File: src/rtl/switch_pkg.sv
// Shared types for the 4-port switch: port masks/indices and the port FSM and packet-type enums.
package switch_pkg;

   localparam int NUM_PORTS = 4;

   typedef logic [3:0] port_mask_t;
   typedef logic [1:0] port_idx_t;

   typedef enum logic [1:0] {
      IDLE,
      ROUTE,
      ARB_WAIT,
      TRANSMIT
   } state_t;

   typedef enum logic [1:0] {
      P_UNICAST,
      P_MULTICAST,
      P_BROADCAST
   } p_type_t;

endpackage

File: src/rtl/switch_arbiter_port_age_counter.sv
// Per-port saturating wait counter; flags a requester that has lost arbitration too often.
module port_age_counter #(
   parameter int STARVE_LIMIT = 8
) (
   input  logic clk,
   input  logic rst_n,
   input  logic waiting,
   input  logic clear,
   output logic urgent
);

   logic [3:0] cnt_q, cnt_d;

   always_comb begin
      cnt_d = cnt_q;
      if (clear) begin
         cnt_d = '0;
      end else if (waiting && (cnt_q != 4'hf)) begin
         cnt_d = cnt_q + 4'd1;
      end
   end

   always_ff @(posedge clk or negedge rst_n) begin
      if (!rst_n) cnt_q <= '0;
      else        cnt_q <= cnt_d;
   end

   assign urgent = (cnt_q >= 4'(STARVE_LIMIT));

endmodule

File: src/rtl/switch_arbiter.sv
// Round-robin, all-or-nothing multicast output arbiter for the 4-port switch.
// Define ARB_STARVE_EN to add per-port aging that lets starved requesters jump the scan.
module switch_arbiter
   import switch_pkg::*;
#(
   parameter int NUM_PORTS    = switch_pkg::NUM_PORTS,
   parameter int STARVE_LIMIT = 8
) (
   input  logic       clk,
   input  logic       rst_n,
   input  logic [3:0] req,
   input  logic [3:0] req_target0,
   input  logic [3:0] req_target1,
   input  logic [3:0] req_target2,
   input  logic [3:0] req_target3,
   output logic [3:0] grant,
   output logic [1:0] mux_sel0,
   output logic [1:0] mux_sel1,
   output logic [1:0] mux_sel2,
   output logic [1:0] mux_sel3,
   output logic [3:0] out_valid
);

   port_mask_t [NUM_PORTS-1:0] tgt;
   logic [NUM_PORTS-1:0]       eff_req, win, urgent;
   logic [NUM_PORTS-1:0]       grant_q, grant_d, out_valid_q, out_valid_d;
   port_idx_t  [NUM_PORTS-1:0] mux_sel_q, mux_sel_d;
   port_idx_t                  rr_ptr_q, rr_ptr_d;
   port_idx_t                  idx, first_idx;
   port_mask_t                 claimed;
   logic                       first_set;

   assign tgt = {req_target3, req_target2, req_target1, req_target0};

   // A port still sitting in its grant cycle must not be granted twice.
   always_comb begin
      for (int i = 0; i < NUM_PORTS; i++) begin
         eff_req[i] = req[i] & ~grant_q[i] & (tgt[i] != '0);
      end
   end

`ifdef ARB_STARVE_EN
   for (genvar g = 0; g < NUM_PORTS; g++) begin : g_age
      port_age_counter #(.STARVE_LIMIT(STARVE_LIMIT)) u_age (
         .clk    (clk),
         .rst_n  (rst_n),
         .waiting(eff_req[g] & ~win[g]),
         .clear  (grant_q[g] | ~req[g]),
         .urgent (urgent[g])
      );
   end
`else
   logic [3:0] unused_starve_limit;
   assign unused_starve_limit = 4'(STARVE_LIMIT);
   assign urgent = '0;
`endif

   // Pass 0 visits urgent ports, pass 1 the rest; both in rr order from rr_ptr.
   always_comb begin
      claimed   = '0;
      win       = '0;
      first_set = 1'b0;
      first_idx = rr_ptr_q;
      idx       = '0;
      for (int p = 0; p < 2; p++) begin
         for (int k = 0; k < NUM_PORTS; k++) begin
            idx = rr_ptr_q + port_idx_t'(k);
            if (eff_req[idx] && (urgent[idx] == (p == 0)) && ((tgt[idx] & claimed) == '0)) begin
               win[idx] = 1'b1;
               claimed  = claimed | tgt[idx];
               if (!first_set) begin
                  first_set = 1'b1;
                  first_idx = idx;
               end
            end
         end
      end
      grant_d  = win;
      rr_ptr_d = first_set ? first_idx + 2'd1 : rr_ptr_q;
   end

   // Masks are still stable during the grant cycle, so they steer the next transmit.
   always_comb begin
      out_valid_d = '0;
      mux_sel_d   = mux_sel_q;
      for (int i = 0; i < NUM_PORTS; i++) begin
         for (int j = 0; j < NUM_PORTS; j++) begin
            if (grant_q[i] && tgt[i][j]) begin
               out_valid_d[j] = 1'b1;
               mux_sel_d[j]   = port_idx_t'(i);
            end
         end
      end
   end

   always_ff @(posedge clk or negedge rst_n) begin
      if (!rst_n) begin
         grant_q     <= '0;
         out_valid_q <= '0;
         mux_sel_q   <= '0;
         rr_ptr_q    <= '0;
      end else begin
         grant_q     <= grant_d;
         out_valid_q <= out_valid_d;
         mux_sel_q   <= mux_sel_d;
         rr_ptr_q    <= rr_ptr_d;
      end
   end

   assign grant     = grant_q;
   assign out_valid = out_valid_q;
   assign mux_sel0  = mux_sel_q[0];
   assign mux_sel1  = mux_sel_q[1];
   assign mux_sel2  = mux_sel_q[2];
   assign mux_sel3  = mux_sel_q[3];

endmodule

File: config.mk
export PLATFORM = ihp-sg13g2
export DESIGN_NAME = switch_arbiter
export DESIGN_NICKNAME = d
export VERILOG_FILES = /design/src/rtl/switch_pkg.sv /design/src/rtl/switch_arbiter_port_age_counter.sv /design/src/rtl/switch_arbiter.sv
export SDC_FILE = /design/constraint.sdc
export NUM_CORES = 1
export LEC_CHECK = 0
export BUFFER_PORTS_ARGS = -buffer_cell sg13g2_buf_2
export CORE_MARGIN = 20
export CORE_UTILIZATION = 55
export DETAILED_ROUTE_END_ITERATION = 16
export PLACE_DENSITY = 0.86
export SLEW_MARGIN = 10
export SYNTH_ARGS = -nofsm -noshare
export SYNTH_HDL_FRONTEND = slang
export SYNTH_SLANG_ARGS = --single-unit
File: constraint.sdc
create_clock -name clk -period 4.3 [get_ports clk]
set_clock_uncertainty 0.2 [all_clocks]
set_input_delay 0.645 -clock clk [delete_from_list [all_inputs] [get_ports clk]]
set_output_delay 0.645 -clock clk [all_outputs]
set_load 0.1 [all_outputs]
==> metrics.log <==
INFO  metric chipWidth = 120 um
INFO  metric tritoncts = done
INFO  metric start_kind = register
INFO  metric ff2ff_setup_slack = 1.61 ns
INFO  metric report.final.setup_viol = 0
INFO  metric syn_inst = 249
INFO  metric number_of_detailed_routing_iterations_run_before_antenna_repair = 4
INFO  metric syn-num-nets = 271
INFO  metric numPortBuffers = 37
INFO  metric layout-drive-gt1-share = 17.49%
INFO  metric gr-usage-all-layers = 7.919%
INFO  metric ctsHoldBuffers = 0
INFO  metric areaGrowthSynthToFinish = 11.19%
INFO  metric timing.reg2reg.worst_path_depth = 12
INFO  metric drv.max_cap_violation_count = 0
INFO  metric post_cts.repair.setup_buffers = 0
INFO  metric cts-buffers-inserted = 5
INFO  metric multiInputGateArea = 0.002333 mm^2
INFO  metric num_antenna_cells = 0
INFO  metric pin_count = 38
INFO  metric initial_core_utilization = 58.43%
INFO  metric synth.yosys.seq_area_share = 25.06%
INFO  metric report.final.hold_viol_count = 0
INFO  metric drt_wl_total = 7.984 mm
INFO  metric rr_endpoint = grant[0]
INFO  metric remaining_drc_errors = 0
INFO  metric worst_slew_margin_rel = 86.33%
INFO  metric power.static_leakage = 147.7 nW
INFO  metric ant_nets = 0
INFO  metric floorplan.die_area = 0.01440 mm^2
INFO  metric critPathArrivalTime = 2.55 ns
INFO  metric clock_sink_count = 18
INFO  metric cts_resized = 0
INFO  metric cts_max_level = 2
INFO  metric routabilityCongestion = 0.5397
INFO  metric grt_start_max_net_pins = 9
INFO  metric crit_type = reg -> reg
INFO  metric first_pass_grt_wire_length = 12.73 mm
INFO  metric clock.fmax = 371.5 MHz
INFO  metric ctsLongestPathBuffers = 2
INFO  metric holdPathStages = 2
INFO  metric filler_cell_count = 351
INFO  metric rsz0062_at_grt = false
INFO  metric worst_setup_path_end_kind = register
INFO  metric worstHoldPathType = reg -> reg
INFO  metric nets = 325
INFO  metric tap_cells = 0
INFO  metric synth-seq-cells = 18
INFO  metric fp.coreArea = 0.006024 mm^2
INFO  metric worstHoldEndpoint = mux_sel2[1]
INFO  metric period_minus_slack = 2.692 ns
INFO  metric design_area = 0.003914 mm^2
INFO  metric synth_cell_type_count = 33
INFO  metric yosysWarnings = 1
INFO  metric cell_rows = 20
INFO  metric dpl-instance-area = 0.003830 mm^2
INFO  metric synth.cell_area = 0.003520 mm^2
INFO  metric via_count_of_the_first_global_routing_pass = 2009
INFO  metric drtIter0Drc = 163
INFO  metric outcome = complete, no violations
INFO  metric place_hpwl = 6.508 mm
INFO  metric syn-mean-instance-area = 14.14 um^2
INFO  metric vias_per_cell = 6.881
INFO  metric grt_overflow_total = 0
INFO  metric drt-wirelength-per-cell = 26.35 um
INFO  metric peakVddDrop = 3119 uV
INFO  metric drv_fanout = 0
INFO  metric ctsRootBufferMaster = sg13g2_buf_4
INFO  metric register_clock_pin_slew_on_the_reported_worst_setup_and_hold_paths = 0.04 ns
INFO  metric rr_startpoint = rr_ptr_q[0]
INFO  metric dieHeight = 120 um
INFO  metric sequential_cell_area = 881.8 um^2
INFO  metric synthFlopType = sg13g2_dfrbpq_1
INFO  metric total_power = 1.508 mW
INFO  metric fin_crit_sh = 62.60%
INFO  metric final_max_slew_viol_count = 0
INFO  metric power-per-cell-area = 385.4 mW/mm^2
INFO  metric antenna_violations_before_repair = 0
INFO  metric setup_tns = 0 ns
INFO  metric clock_latency = 0.18 ns
INFO  metric vias = 2085
INFO  metric tightestPinTransition = 0.3429 ns
INFO  metric timing.critical_path.required = 4.16 ns
INFO  metric holdCritStartpoint = mux_sel2[1]
INFO  metric timing.critical_path.fanout_max = 8
[state kept, by name (all words and copies together), names as in the netlist]
signal / count
mux_sel0: 2
rr_ptr_q: 2
out_valid: 4
mux_sel1: 2
grant: 4
mux_sel3: 2
mux_sel2: 2
[per-layer routing]
layer | wire (um) | global-route usage (%)
Metal4 | 409 | 0.1345
Metal2 | 3759 | 19.47
Metal5 | 25 | 0
Metal3 | 3789 | 12.91
[critical path: stages, from the launching register on]
cell and delay (ns):
sg13g2_dfrbpq_1 0.27, sg13g2_buf_1 0.27, sg13g2_buf_1 0.23, sg13g2_buf_1 0.24, sg13g2_or2_1 0.15, sg13g2_or2_1 0.09, sg13g2_nand3_1 0.08, sg13g2_o21ai_1 0.30
sg13g2_nand3_1 0.20, sg13g2_nand4_1 0.09, sg13g2_nand4_1 0.21, sg13g2_nand2b_1 0.16, sg13g2_a22oi_1 0.08
[stage by stage]
stage | std cells | hold slack [ns] | setup slack [ns] | utilization (%)
2_1_floorplan | 249 | 0.3372 | 1.922 | -
3_3_place_gp | 296 | 0.07628 | 1.709 | 63.58
3_5_place_dp | 296 | 0.07739 | 1.679 | 63.58
4_1_cts | 303 | 0.09061 | 1.671 | 64.97
5_1_grt | 303 | 0.1125 | 1.503 | 64.97
6_report | 303 | 0.08730 | 1.608 | 64.97
[cell usage after synthesis, types with 6 or more instances]
cell type,number,share of area (%)
sg13g2_mux2_1,7,3.6
sg13g2_dfrbpq_1,18,25
sg13g2_a21oi_1,15,3.9
sg13g2_nor2b_1,7,1.8
sg13g2_nand4_1,8,2.5
sg13g2_o21ai_1,19,4.9
sg13g2_nand3_1,19,4.9
sg13g2_and2_1,9,2.3
sg13g2_mux4_1,10,11
sg13g2_a221oi_1,7,2.9
sg13g2_buf_1,6,1.2
sg13g2_a21o_1,6,2.2
sg13g2_nand2_1,47,9.7
sg13g2_a22oi_1,16,4.9
sg13g2_nor2_1,6,1.2
sg13g2_buf_2,6,1.5
[logic make-up after synthesis]
group | after synthesis | synth area share [%]
simple gates | 122 | 30.57
buf+inv | 24 | 8.661
xor+xnor | 2 | 0.8249
compound gates | 63 | 18.75
mux | 20 | 16.14
flops | 18 | 25.06
[final cells by class]
class	count	share of cell area, %
multi-input combinational	207	59.62
inverter	5	1.762
clock inverter	2	0.2782
sequential	18	22.53
clock buffer	5	1.854
timing repair buffer	66	13.95
[cells in the final DEF, fill, tap and decap left out, types with 2 or more instances in the layout]
cell type,instances
sg13g2_mux2_2,3
sg13g2_a22oi_1,16
sg13g2_nand4_1,8
sg13g2_xnor2_1,2
sg13g2_nor3_1,2
sg13g2_nand3b_1,3
sg13g2_or4_1,4
sg13g2_nor4_1,2
sg13g2_and2_2,4
sg13g2_and2_1,9
sg13g2_o21ai_1,19
sg13g2_mux2_1,7
sg13g2_inv_1,5
sg13g2_nor2b_1,7
sg13g2_nand2b_1,5
sg13g2_buf_4,5
sg13g2_or2_1,3
sg13g2_dfrbpq_1,18
sg13g2_nor2_1,6
sg13g2_a21o_1,6
sg13g2_nand3_1,19
sg13g2_nand2_1,47
sg13g2_buf_1,29
sg13g2_a221oi_1,7
sg13g2_a21oi_1,15
sg13g2_buf_2,37
sg13g2_mux4_1,10
[worst max-delay path by stage]
stage                    from     endpoint  slack [ns]  cells past startpoint
3_5_place_dp   req_target1[3]     grant[0]        1.68                     11
4_1_cts           rr_ptr_q[0]     grant[0]        1.67                     12
5_1_grt           rr_ptr_q[0]     grant[0]        1.50                     12
3_3_place_gp   req_target2[1]     grant[1]        1.71                     11
6_report          rr_ptr_q[0]     grant[0]        1.61                     12
2_1_floorplan  req_target2[3]  rr_ptr_q[1]        1.92                     10
[where the power goes]
| part | switching (mW) | internal [mW] |
|---|---|---|
| Sequential | 0.0406 | 0.350 |
| Combinational | 0.654 | 0.378 |
| Clock | 0.0416 | 0.0441 |
| Total | 0.737 | 0.772 |
(Power assumes the default switching activity.)
